**src/rtl/pueo_command_decoder_mc.sv**
```systemverilog
// rtl/pueo_command_decoder_mc.sv - decodes the per-period command word into trigger, run, mode1 and firmware outputs
module pueo_command_decoder_mc #(
    parameter int TRIG_VALID_BIT = 15,
    parameter int TRIG_TIME_BITS = 15,
    parameter int STRETCH        = 2,
    parameter int FW_BYTES       = 1,
    parameter int CNT_BITS       = 16
) (
    input  logic                      sysclk_i,
    input  logic                      rst_i,
    input  logic [31:0]               command_i,
    input  logic                      command_valid_i,
    output logic [TRIG_TIME_BITS-1:0] trig_time_o,
    output logic                      trig_valid_o,
    output logic                      rundo_sync_o,
    output logic                      runrst_o,
    output logic                      runstop_o,
    output logic                      runnoop_live_o,
    output logic                      cmdproc_rst_o,
    output logic [7:0]                cmdproc_tdata,
    output logic                      cmdproc_tvalid,
    output logic                      cmdproc_tlast,
    output logic [8*FW_BYTES-1:0]     fw_tdata,
    output logic                      fw_tvalid,
    output logic [1:0]                fw_mark_o,
    output logic                      fw_partial_drop_o,
    output logic [CNT_BITS-1:0]       trig_count_o,
    output logic [CNT_BITS-1:0]       msg_count_o
);

    localparam int                IDX_W      = (FW_BYTES > 1) ? $clog2(FW_BYTES) : 1;
    localparam logic [IDX_W-1:0]  LAST_IDX   = IDX_W'(FW_BYTES - 1);
    localparam logic [2:0]        STRETCH_LD = 3'(STRETCH);

    logic                  message;
    logic                  trig;
    logic [1:0]            runcmd;
    logic [1:0]            mode1type;
    logic [7:0]            mode1data;
    logic                  is_fw;
    logic                  is_special;
    logic                  flush;
    logic                  word_done;
    logic                  unused_ok;

    logic [2:0]            stretch_cnt;
    logic                  stretch_active;
    logic                  do_sync_q;
    logic                  rst_q;
    logic                  stop_q;
    logic                  fw_q;
    logic [IDX_W-1:0]      idx;
    logic [8*FW_BYTES-1:0] shadow;
    logic [8*FW_BYTES-1:0] next_shadow;

    assign message    = command_valid_i && !command_i[31];
    assign trig       = command_valid_i && command_i[TRIG_VALID_BIT];
    assign runcmd     = command_i[27:26];
    assign mode1type  = command_i[25:24];
    assign mode1data  = command_i[23:16];
    assign is_fw      = message && (mode1type == 2'b11);
    assign is_special = message && (mode1type == 2'b00);
    assign flush      = is_special && (mode1data == 8'h01 || mode1data == 8'h02 || mode1data == 8'h03);
    assign word_done  = is_fw && (idx == LAST_IDX);
    assign unused_ok  = ^command_i;

    // Stretched outputs are the latched decode gated by the live counter, so a reload re-decodes them.
    assign stretch_active = (stretch_cnt != 3'd0);
    assign rundo_sync_o   = do_sync_q && stretch_active;
    assign runrst_o       = rst_q && stretch_active;
    assign runstop_o      = stop_q && stretch_active;
    assign fw_tvalid      = fw_q && stretch_active;

    always_comb begin
        next_shadow = shadow;
        for (int i = 0; i < FW_BYTES; i++) begin
            if (idx == IDX_W'(i)) begin
                next_shadow[i*8 +: 8] = mode1data;
            end
        end
    end

    always_ff @(posedge sysclk_i or posedge rst_i) begin
        if (rst_i) begin
            trig_valid_o <= 1'b0;
            trig_time_o  <= '0;
            trig_count_o <= '0;
            msg_count_o  <= '0;
        end else begin
            trig_valid_o <= trig;
            if (trig) begin
                trig_time_o  <= command_i[TRIG_TIME_BITS-1:0];
                trig_count_o <= trig_count_o + CNT_BITS'(1);
            end
            if (message) begin
                msg_count_o <= msg_count_o + CNT_BITS'(1);
            end
        end
    end

    always_ff @(posedge sysclk_i or posedge rst_i) begin
        if (rst_i) begin
            stretch_cnt       <= 3'd0;
            do_sync_q         <= 1'b0;
            rst_q             <= 1'b0;
            stop_q            <= 1'b0;
            fw_q              <= 1'b0;
            runnoop_live_o    <= 1'b0;
            cmdproc_rst_o     <= 1'b0;
            cmdproc_tvalid    <= 1'b0;
            cmdproc_tdata     <= 8'h00;
            cmdproc_tlast     <= 1'b0;
            fw_mark_o         <= 2'b00;
            fw_partial_drop_o <= 1'b0;
        end else begin
            runnoop_live_o    <= message && (runcmd == 2'b00);
            cmdproc_rst_o     <= is_special && (mode1data == 8'h01);
            fw_mark_o         <= {is_special && (mode1data == 8'h03), is_special && (mode1data == 8'h02)};
            cmdproc_tvalid    <= message && (mode1type == 2'b01 || mode1type == 2'b11);
            fw_partial_drop_o <= flush && (idx != '0);
            if (message) begin
                stretch_cnt   <= STRETCH_LD;
                do_sync_q     <= (runcmd == 2'b01);
                rst_q         <= (runcmd == 2'b10);
                stop_q        <= (runcmd == 2'b11);
                fw_q          <= word_done;
                cmdproc_tdata <= mode1data;
                cmdproc_tlast <= (mode1type == 2'b11);
            end else if (stretch_active) begin
                stretch_cnt <= stretch_cnt - 3'd1;
            end
        end
    end

    // Packer: a flush discards any partial word rather than emitting it.
    always_ff @(posedge sysclk_i or posedge rst_i) begin
        if (rst_i) begin
            idx      <= '0;
            shadow   <= '0;
            fw_tdata <= '0;
        end else if (flush) begin
            idx    <= '0;
            shadow <= '0;
        end else if (is_fw) begin
            if (word_done) begin
                fw_tdata <= next_shadow;
                idx      <= '0;
                shadow   <= '0;
            end else begin
                shadow <= next_shadow;
                idx    <= idx + IDX_W'(1);
            end
        end
    end

endmodule
```
**config.mk**
```make
export PLATFORM = asap7
export DESIGN_NAME = pueo_command_decoder_mc
export DESIGN_NICKNAME = d
export VERILOG_FILES = /design/src/rtl/pueo_command_decoder_mc.sv
export SDC_FILE = /design/constraint.sdc
export NUM_CORES = 1
export LEC_CHECK = 0
export ABC_AREA = 1
export BUFFER_PORTS_ARGS = -buffer_cell BUFx4_ASAP7_75t_R
export CAP_MARGIN = 15
export CORE_UTILIZATION = 55
export CORNER = BC
export DETAILED_ROUTE_END_ITERATION = 10
export PLACE_DENSITY_LB_ADDON = 0.15
export SLEW_MARGIN = 5
export SYNTH_ARGS = -nofsm -noshare
export SYNTH_HDL_FRONTEND = slang
export SYNTH_SLANG_ARGS = --single-unit
```
**constraint.sdc**
```tcl
# times in ps, capacitances in fF
create_clock -name sysclk_i -period 500 [get_ports sysclk_i]
set_clock_uncertainty 10 [all_clocks]
set_input_delay 100 -clock sysclk_i [delete_from_list [all_inputs] [get_ports sysclk_i]]
set_output_delay 100 -clock sysclk_i [all_outputs]
set_load 5 [all_outputs]
```
* Yosys cells after proc, flatten, opt, wreduce, memory -nomap -nowiden
Cells that the tools add are included.
** Word-level totals
- Register bits :: 87
- ROM bits :: 0
- Bits in writable memories :: 0
- Memories kept :: 0
- Output and inout bits :: 75
- Latch bits :: 0
** Cells by class
- Reductions and logical operators :: 26
- Bitwise operators :: 2
- Shift-type cells :: 0
- Add/sub/neg operators :: 4
- Mux-type cells :: 9
- Multipliers :: 0
- Div/mod/pow operators :: 0
- Equality and inequality tests :: 8
- $lt $le $gt $ge :: 0
** Operator list (count)
- adder 16 x 1 -> 16 bit (second input constant) :: 2
- two-way mux 8 bit :: 4
- equality test 8 x 2 -> 1 bit (second input constant) :: 2
- logical AND 1 bit :: 16
- equality test 8 x 1 -> 1 bit (second input constant) :: 1
- equality test 2 bit (second input constant) :: 3
- two-way mux 3 bit :: 2
- equality test 2 x 1 -> 1 bit (second input constant) :: 2
- logical NOT 2 bit :: 2
- nonzero test 2 bit :: 2
- logical OR 1 bit :: 3
- two-way mux 1 bit :: 3
- AND reduction 3 bit :: 1
- nonzero test 3 bit :: 1
- subtractor 3 x 1 -> 3 bit (second input constant) :: 1
- inverter 1 bit :: 2
- adder 1 bit (second input constant) :: 1
- logical NOT 1 bit :: 1

* Longest topological paths before layout
Gate-level depths: netlist (run 1).
- Depth in word-level cells :: 7
- Gate-level depth with buffers :: 8

* Least setup slack after synthesis (run 1)
OpenSTA, ideal clock, no wires.
- Kind :: input to register
- From :: input command_valid_i
- To :: register trig_count_o[5]
- Path slack :: 265.7 ps
- Data required time :: 475.3 ps
- Path buffers :: 2
- Arrival :: 209.5 ps
- Stages on the path :: 8
- Cell sequence :: BUFx6f AND2x4 BUFx12f NAND2x2 NOR2x2 NAND2x2 NOR2x1 XOR2x2
** On the way
- Longest elaborated chain between the ends :: 1
** RTL lines
- from (decl) :: line 12 : input logic command_valid_i,
- logical AND 1 bit :: line 57 : assign trig = command_valid_i && command_i[TRIG_VALID_BIT];
- via trig :: line 36 : logic trig;
- to (signal assigned) :: line 93 : trig_count_o <= trig_count_o + CNT_BITS'(1);
- to (decl) :: line 27 : output logic [CNT_BITS-1:0] trig_count_o,
The timed path passes the listed nets, and every way through them passes these cells.
A chain may end at the register's enable or synchronous reset.

* Final worst setup path (run 1)
- From :: register stretch_cnt[0]
- To :: output fw_tvalid
** On the way
- Longest elaborated chain between the ends :: 2
** RTL lines
- from (decl) :: line 46 : logic [2:0] stretch_cnt;
- from (signal assigned) :: line 130 : stretch_cnt <= stretch_cnt - 3'd1;
- nonzero test 3 bit :: line 68 : assign stretch_active = (stretch_cnt != 3'd0);
- logical AND 1 bit :: line 72 : assign fw_tvalid = fw_q && stretch_active;
- to (decl) :: line 24 : output logic fw_tvalid,
No other way between the ends.

==> flow_metrics.py, run 1 <==
metrics = {
    "drt": {
        "num_vias": 3869,
        "ant_nets": 0,
        "drc": 0,
        "drt_iter0_drc": 134,
        "wl_per_cell_um": 1.562,
        "via_per_inst": 5.943,
        "first_pass_iters": 3,
        "totalWireLength_mm": 1.017,
    },
    "power_and_ir_drop": {
        "swShare": 0.4154,
        "p_total_uw": 738.2,
        "internal_power_uw": 431.5,
        "pwr-share-seq": 0.392,
        "p_leak_uw": 0.03693,
        "pwr-share-clk": 0.168,
        "netSwitchingPower_uw": 306.6,
        "combPwrFrac": 0.440,
        "ir_worst_vdd_mv": 3.555,
        "p_per_area_nw_per_um2": 10000,
    },
    "finish": {
        "fill_cells": 561,
        "regArea_um2": 29.95,
        "nets": 607,
        "num_antenna_cells": 0,
        "mostFrequentLayoutCells": "BUFx4, INVx1, DFFASRHQNx1, TIEHIx1, AO21x1",
        "post-route-util": 0.7316,
        "final_common_cell": "BUFx4",
        "layout-drive-gt1-share": 0.3102,
        "multi_input_area_um2": 21.32,
        "area_growth_pct": 30.73,
    },
    "global_routing": {
        "grt_pass1_wl_mm": 1.721,
        "overflow": 0,
        "grtUsageTotal": 0.08838,
        "grt_pass1_vias": 3794,
        "grt_max_degree": 80,
    },
    "logic_synthesis": {
        "ys.flop_type": "DFFASRHQNx1",
        "synth_xor_area_frac": 0.05424,
        "synth_warnings": 1,
        "seq_area_frac_synth": 0.5305,
        "synth_compound_area_frac": 0.1030,
        "synth_comb_area_leader": "simple AND/OR/NAND/NOR gates",
        "synthAdderAreaFrac": 0,
        "synth_cells": 384,
        "netlist_area_um2": 56.45,
        "synthSimpleGateAreaFrac": 0.2203,
        "yosysTopAreaCell": "DFFASRHQNx1",
        "ys_ff_latch": 79,
        "synth_top_area_frac": 0.5305,
        "ys_types": 33,
        "synthArstFlopShare": 1.000,
        "syn_area_per_cell_um2": 0.1470,
        "synth.top_cells.by_area": "DFFASRHQNx1, INVx1, AO21x1, NOR2x1, AND3x1",
    },
    "sta": {
        "layout_worst_path_cycle_share": 0.5649,
        "rsz0062_at_grt": "false",
        "worst_hold_slack_ps": 29.43,
        "worstMarginPinSlew_ps": 102.4,
        "hold_viol": 0,
        "fmax_mhz": 3540,
        "setup_viol": 0,
        "setup_tns_ps": 0,
        "drv_slew": 0,
        "relSlewSlack": 0.6798,
        "post-route-min-period_ps": 282.5,
    },
    "clock_tree": {
        "cts_resized": 0,
        "cts_setup_buffers": 0,
        "cts.clk_slew.worst_paths_ps": 31,
        "clockBufferDepth": 2,
        "cts_made_buffers": 9,
        "cts-root-buf": "BUFx2",
        "insertion_delay_ps": 49,
        "cts_tree": "done",
        "h-tree-depth": 3,
        "clock-sinks": 79,
        "holdBufCountCts": 0,
    },
    "critical_path": {
        "crit_path_start_kind": "register",
        "crit_type": "reg -> out",
        "arrival_ps": 172,
        "timing.rr.start": "trig_count_o[2]",
        "r2r_end": "trig_count_o[13]",
        "crit_path_end": "fw_tvalid",
        "crit_slowest_cell": "DFFASRHQNx1",
        "slowest_delay_ps": 54,
        "crit_required_ps": 390,
        "crit_fanout": 4,
        "worst_r2r_path_depth": 7,
        "cp-startpoint": "stretch_cnt[0]",
        "cp_cell_sequence": "AND3x1, NOR2x1, BUFx4",
        "cp_num_buf_inv": 1,
        "r2r_slack_ps": 303,
        "crit_family": "flip-flops",
        "end_kind": "output pin",
        "cp.depth": 3,
    },
    "worst_hold_path": {
        "hp-class": "reg -> reg",
    },
    "place": {
        "hpwl_um": 766.6,
        "routabilityCongestion": 0.5307,
        "io_buffers": 106,
    },
    "floorplan": {
        "dieArea_um2": 147.2,
        "rows": 37,
        "pin_count": 110,
        "die_h_um": 12.13,
        "core_area_um2": 100.9,
        "die_w_um": 12.13,
        "start_util": 0.5596,
    },
    "outcome": {
        "outcome": "finished clean",
    },
    "flow_run": {
        "cap_violations": 0,
    },
}
[sequential cells by signal, summed over array words and instances (netlist names)]
signal	count
msg_count_o	16
trig_count_o	16
trig_time_o	15
cmdproc_tdata	8
fw_tdata	8
stretch_cnt	3
fw_mark_o	2
cmdproc_rst_o	1
cmdproc_tlast	1
cmdproc_tvalid	1
do_sync_q	1
fw_partial_drop_o	1
fw_q	1
idx	1
rst_q	1
runnoop_live_o	1
stop_q	1
trig_valid_o	1
[synthesized netlist by cell type (6+ instances only)]
cell type and instances:
INVx1 89, BUFx2 6, NAND3x1 6, DFFASRHQNx1 79
NOR2x1 37, AND3x1 35, AND2x2 8, NAND2x1 14
AO21x1 40, OA21x2 9, XOR2x2 18, AOI21x1 6
[metrics by stage]
stage	setup slack, ps	cells	area (µm²)
5_1_grt	208.2	651	73.80
3_5_place_dp	195.2	633	71.92
2_1_floorplan	247.3	462	59.87
4_1_cts	215.3	649	73.16
3_3_place_gp	197.8	633	71.92
6_report	217.5	651	73.80
[cell families after synthesis]
| kind of cell | count (synthesis) |
|---|---|
| AO/OA/AOI/OAI | 61 |
| AND/OR/NAND/NOR | 121 |
| buffers and inverters | 103 |
| other | 1 |
| flip-flops | 79 |
| XOR/XNOR | 19 |
[layout make-up]
cell class,count,area share
sequential,79,0.4058
multi-input combinational,201,0.2888
timing repair buffer,108,0.1553
inverter,94,0.05729
tap,74,0.02924
clock buffer,9,0.008890
tie,79,0.04682
clock inverter,7,0.007902
[layer usage]
metal / vias to the layer above / global-route usage / wire, µm
M1: 1466 / - / -
M2: 2111 / 0.2017 / 382
M3: 230 / 0.1661 / 467
M4: 62 / 0.03547 / 115
M5: 0 / 0.03669 / 52
M6: 0 / 0 / 0
M7: - / 0 / 0
[power by group through the flow]
stage               Combinational [µW]  Sequential, µW  Clock, µW
CTS                                325             290        126
floorplan                          225             292          0
global placement                   321             295          0
finish                             325             290        124
global route                       337             293        134
detailed placement                 324             296          0
[worst register-to-register path, stage delays in order (launching register included)]
cell	delay, ps
DFFASRHQNx1	61
NOR2x1	18
NAND3x1	24
INVx2	13
NAND2x1	11
NOR2x1	14
NAND2x1	12
XOR2x2	25
[how the worst min path moves through the flow]
stage,from,slack [ps],end,depth (start not counted)
finish,fw_q,29,fw_q,1
global route,fw_q,31,fw_q,1
CTS,fw_q,30,fw_q,1
detailed placement,fw_q,30,fw_q,1
global placement,msg_count_o[14],29,msg_count_o[14],1
floorplan,msg_count_o[14],28,msg_count_o[14],1
No activity file was read; power rests on OpenSTA's default activity.
==> inputs of run 2 (changes only) <==
Settings changed: ABC_AREA 1 to 0, CORE_UTILIZATION 55 to 53.
Clock period 500 ps to 295 ps, I/O delays scaled along.
==> run 2 against run 1 <==
  * Sequential share of layout area grew 2.0 points
  * Clock power grew 92%
  * Sequential cell count is the same
==> flow_metrics.py, run 2 <==
metrics = {
    "logic_synthesis": {
        "synth_cells": 347,
        "ys_ff_latch": 79,
        "seq_area_frac_synth": 0.5658,
        "synth.top_cells.by_area": "DFFASRHQNx1, XNOR2x2, INVx1, OA21x2, OR3x1",
        "yosysTopAreaCell": "DFFASRHQNx1",
        "syn_area_per_cell_um2": 0.1525,
        "synthArstFlopShare": 1.000,
        "synth_top_area_frac": 0.5658,
        "netlist_area_um2": 52.93,
        "ys_types": 21,
        "ys.flop_type": "DFFASRHQNx1",
        "synth_warnings": 1,
        "synthMostInstantiatedCell": "INVx1",
        "synth_common_cells": "INVx1, DFFASRHQNx1, OA21x2",
    },
    "global_routing": {
        "overflow": 0,
        "grt_max_degree": 48,
        "grt_pass1_wl_mm": 1.576,
        "grtUsageTotal": 0.08260,
        "grt_pass1_vias": 3502,
    },
    "place": {
        "routabilityCongestion": 0.5366,
        "place_area_um2": 68.83,
        "hpwl_um": 745.6,
        "io_buffers": 106,
    },
    "drt": {
        "drt_iter0_drc": 49,
        "via_per_inst": 5.941,
        "totalWireLength_um": 981,
        "num_vias": 3630,
        "first_pass_iters": 4,
        "wl_per_cell_um": 1.606,
        "drt-m2-wl_um": 359,
        "drc": 0,
        "ant_nets": 0,
        "wl_m3_um": 463,
        "m4_length_um": 87,
    },
    "clock_tree": {
        "cts-root-buf": "BUFx2",
        "cts_setup_buffers": 0,
        "h-tree-depth": 3,
        "clock-sinks": 79,
        "holdBufCountCts": 0,
        "cts_made_buffers": 9,
        "insertion_delay_ps": 48,
        "cts_resized": 0,
        "clockBufferDepth": 2,
        "cts.clk_slew.worst_paths_ps": 28,
        "cts_tree": "done",
    },
    "floorplan": {
        "die_w_um": 11.99,
        "rows": 36,
        "start_util": 0.5480,
        "dieArea_um2": 143.8,
        "core_area_um2": 96.58,
        "die_h_um": 11.99,
        "pin_count": 110,
    },
    "critical_path": {
        "crit_fanout": 4,
        "crit_path_start_kind": "register",
        "crit_type": "reg -> out",
        "crit_required_ps": 226,
        "end_kind": "output pin",
        "arrival_ps": 166,
    },
    "sta": {
        "drv_slew": 0,
        "setup_tns_ps": 0,
        "fmax_mhz": 4247,
        "rsz0062_at_grt": "false",
        "layout_worst_path_cycle_share": 0.7983,
        "relSlewSlack": 0.6476,
        "hold_viol": 0,
        "post-route-min-period_ps": 235.5,
        "setup_viol": 0,
        "worstMarginPinSlew_ps": 112.8,
    },
    "outcome": {
        "outcome": "finished clean",
    },
    "power_and_ir_drop": {
        "p_per_area_nw_per_um2": 16940,
        "p_leak_uw": 0.03527,
        "ir_worst_vdd_mv": 4.565,
    },
    "finish": {
        "largestRegisters": "msg_count_o (16), trig_count_o (16), trig_time_o (15)",
        "final_common_cell": "BUFx4",
        "final_area_um2": 70.29,
        "mostFrequentLayoutCells": "BUFx4, INVx1, DFFASRHQNx1, TIEHIx1, OA21x2",
        "area_growth_pct": 32.81,
        "num_antenna_cells": 0,
        "nets": 570,
        "layout-drive-gt1-share": 0.3840,
    },
    "worst_hold_path": {
        "hp-class": "in -> reg",
    },
    "flow_run": {
        "cap_violations": 0,
    },
}
run 2: cell count changes in the layout (fill, tap and decap cells not counted), moves of 17 or more:
cell,delta
AND3x1,-27
AO21x1,-37
NOR2x1,-28
OA21x2,+24
OR2x2,+17
OR3x1,+25
OR4x1,+17
XNOR2x2,+25
XOR2x2,-18
run 2: path summary, 6_finish.rpt:
path                            slack (ps)  depth (start not counted)            start               to
max in group asynchronous              171                          3            rst_i  msg_count_o[15]
worst max-delay path                    60                          3   stretch_cnt[0]         runrst_o
min in group asynchronous               24                          2            rst_i   trig_time_o[8]
worst max register to register          86                          4  trig_count_o[0]  trig_count_o[9]
worst min-delay path                    18                          2    command_i[16]    cmdproc_rst_o
worst min register to register          29                          1   stretch_cnt[2]   stretch_cnt[1]
run 2: cell type report:
cell class / count / area (µm²)
Multi-Input combinational cell: 173 / 18.50
Tap cell: 72 / 2.100
Clock buffer: 11 / 1.123
Tie cell: 79 / 3.455
Clock inverter: 4 / 0.3353
Inverter: 84 / 3.689
Sequential cell: 79 / 29.95
Fill cell: 514 / 26.29
Timing Repair Buffer: 109 / 11.14
run 2: critical path: stages (launching register included):
cell and delay [ps]:
DFFASRHQNx1 53, AND3x1 34, NOR2x1 10, BUFx4 23
run 2: routing by layer:
metal  GRT usage  vias up  part of all wire
M5       0.04545        0             0.072
M6             0        0                 0
M7             0        -                 0
M4       0.03150       79             0.089
M3        0.1559      221              0.47
M1             -     1372                 -
M2        0.1772     1958              0.37
run 2: per-stage QoR:
step / util / setup slack [ps] / instances / hold slack [ps] / total power, µW
after floorplan: - / 83.33 / 425 / 26.94 / 806.9
after global placement: 0.7127 / 64.24 / 596 / 29.28 / 959.8
after detailed placement: 0.7127 / 61.81 / 596 / 29.03 / 963.9
after CTS: 0.7278 / 57.82 / 611 / 16.37 / 1196
after global routing: 0.7278 / 50.50 / 611 / 14.95 / 1224
final: 0.7278 / 59.51 / 611 / 17.81 / 1191
run 2: report_power, final:
group	switching [µW]	internal, µW	total [µW]
combinational	236	229	466
clock	143	95.6	238
sequential	66.7	420	487
total	446	745	1190
run 2: kinds of logic after synthesis:
group           Yosys count  synth area share
xor+xnor                 29           0.08898
compound gates           43           0.08402
buf+inv                  94           0.08375
simple gates            101            0.1766
other cells               1         0.0008264
flops                    79            0.5658
==> inputs of run 3 (changes only) <==
Settings changed: ABC_AREA 0 to 1, CORE_UTILIZATION 53 to 49.
Clock period 295 ps to 196 ps, I/O delays scaled along.
==> run 3 against run 2 <==
  * The flow now finishes with violations (negative setup slack)
  * Global-route usage hardly changed
  * Sequential cell count stayed put
  * Cell count is 12% higher
  * Register-to-register slack worse by 75 ps
  * Routed wire length is 7.3% higher
  * Combinational power is 89% higher
  * Hold slack worse by 12 ps
  * Utilization is 4.5 points lower
  * Critical path depth stayed put
  * First-iteration DRC count is 49% higher
  * Total power is 71% higher
  * Sequential share of layout area is 3.6 points lower
  * Critical path type unchanged
  * Largest power group is now combinational logic
  * Highest routed layer unchanged
==> flow_metrics.py, run 3 (same netlist as run 1, synthesis figures left out) <==
metrics = {
    "finish": {
        "fill_cells": 620,
        "largestRegisters": "msg_count_o (16), trig_count_o (16), trig_time_o (15)",
        "final_common_cell": "BUFx4",
        "layout.cells.non_filler": 683,
        "mostFrequentLayoutCells": "BUFx4, INVx1, DFFASRHQNx1, TIEHIx1, AO21x1",
        "layout-drive-gt1-share": 0.3455,
        "area_growth_pct": 36.10,
        "num_antenna_cells": 0,
        "nets": 635,
    },
    "global_routing": {
        "grt_pass1_vias": 3861,
        "grt_max_degree": 35,
        "overflow": 0,
        "grt_pass1_wl_mm": 1.764,
        "grtUsageTotal": 0.08299,
    },
    "drt": {
        "ant_nets": 0,
        "drc": 0,
        "drt_iter0_drc": 73,
        "first_pass_iters": 3,
        "via_per_inst": 5.763,
        "totalWireLength_mm": 1.053,
        "num_vias": 3936,
        "wl_per_cell_um": 1.542,
    },
    "sta": {
        "layout_worst_path_cycle_share": 1.003,
        "rsz0062_at_grt": "true",
        "setup_tns_ps": -1.544,
        "post-route-min-period_ps": 196.7,
        "drv_slew": 0,
        "fmax_mhz": 5084,
        "setup_viol": 3,
        "fin_ws_ps": -0.6764,
        "hold_viol": 0,
        "relSlewSlack": 0.8206,
        "worstMarginPinSlew_ps": 57.41,
    },
    "critical_path": {
        "crit_required_ps": 147,
        "r2r_slack_ps": 11,
        "crit_type": "reg -> out",
        "crit_path_start_kind": "register",
        "arrival_ps": 147,
        "timing.rr.start": "msg_count_o[4]",
        "r2r_end": "msg_count_o[14]",
        "crit_fanout": 4,
        "end_kind": "output pin",
        "worst_r2r_path_depth": 6,
    },
    "worst_hold_path": {
        "holdPathStages": 2,
        "hp-class": "in -> reg",
        "hp-start": "command_i[15]",
        "min_to": "trig_valid_o",
    },
    "power_and_ir_drop": {
        "p_total_uw": 2031,
        "ir_worst_vdd_mv": 15.64,
        "p_leak_uw": 0.04002,
        "p_per_area_nw_per_um2": 26440,
    },
    "clock_tree": {
        "cts.clk_slew.worst_paths_ps": 18,
        "insertion_delay_ps": 47,
        "cts_tree": "done",
        "clock-sinks": 79,
        "cts_made_buffers": 9,
        "cts-root-buf": "BUFx4",
        "h-tree-depth": 3,
        "clockBufferDepth": 2,
    },
    "place": {
        "hpwl_um": 826.3,
        "dp_cells": 652,
        "routabilityCongestion": 0.5298,
        "pre_cts_ws_ps": 10.69,
        "io_buffers": 106,
    },
    "outcome": {
        "outcome": "finished with violations",
        "violations": "negative setup slack",
    },
    "floorplan": {
        "rows": 39,
        "pin_count": 110,
        "die_w_um": 12.73,
        "core_area_um2": 112.6,
        "die_h_um": 12.73,
        "dieArea_um2": 162.1,
        "start_util": 0.5014,
    },
    "flow_run": {
        "cap_violations": 0,
    },
}
## run 3: cell count changes in the layout (fill, tap and decap cells not counted), sizes merged, moves of 18 or more
cell and change:
AND3 +29, OA21 -24, XNOR2 -29, OR3 -25, NOR2 +31, BUF +28
OR4 -18, XOR2 +19, AO21 +37
## run 3: repair_timing
action / CTS / global route
cloned: 0 / 0
pin swaps: 1 / 1
hold buffers: 7 / 2
resized for setup: 10 / 2
endpoints found under the setup margin: 5 / 6
setup buffers: 3 / 3
endpoints found under the hold margin: 24 / 2
## run 3: worst max-delay path by stage
| stage | startpoint | slack (ps) | cells after the start | to |
|---|---|---|---|---|
| global placement | command_valid_i | 12 | 7 | msg_count_o[11] |
| global route | stretch_cnt[1] | -8 | 3 | runstop_o |
| detailed placement | command_valid_i | 11 | 7 | msg_count_o[11] |
| CTS | stretch_cnt[0] | -3 | 3 | runstop_o |
| finish | stretch_cnt[0] | -0.7 | 3 | runstop_o |
| floorplan | rst_i | 4 | 1 | cmdproc_rst_o |
## run 3: through the flow
step	hold slack, ps	util	area [µm²]
finish	6.033	0.6825	76.84
global route	2.467	0.6825	76.84
detailed placement	29.88	0.6526	73.47
floorplan	28.13	-	59.87
CTS	1.354	0.6786	76.40
global placement	29.55	0.6526	73.47
## run 3: report_power, final
part | leakage (µW) | total, µW | internal [µW] | switching (µW)
Combinational | 0.0295 | 880 | 403 | 477
Clock | 0.00151 | 425 | 212 | 213
Sequential | 0.00901 | 727 | 645 | 82.0
## run 3: routing by layer
layer  up-vias  GRT usage  routed length [µm]
M7           -          0                   0
M6           0          0                   0
M5           0    0.03076                  43
M4          66    0.03711                  99
M3         215     0.1598                 502
M2        2132     0.1837                 407
M1        1523          -                   -
## run 3: final cells by class
cell class              instances  area [µm²]  share of cell area
clock buffers                  12       1.560             0.02030
clock inverters                 4      0.3062            0.003985
inverters                      94       4.243             0.05522
multi-input cells             201       21.43              0.2789
flip-flops and latches         79       29.95              0.3898
well taps                      78       2.274             0.02960
tie cells                      79       3.455             0.04497
repair buffers                136       13.62              0.1772
## run 3: critical path: stages (launching register included)
cell and delay (ps):
DFFASRHQNx1 47, AND3x4 26, NOR2x1 11, BUFx6f 16
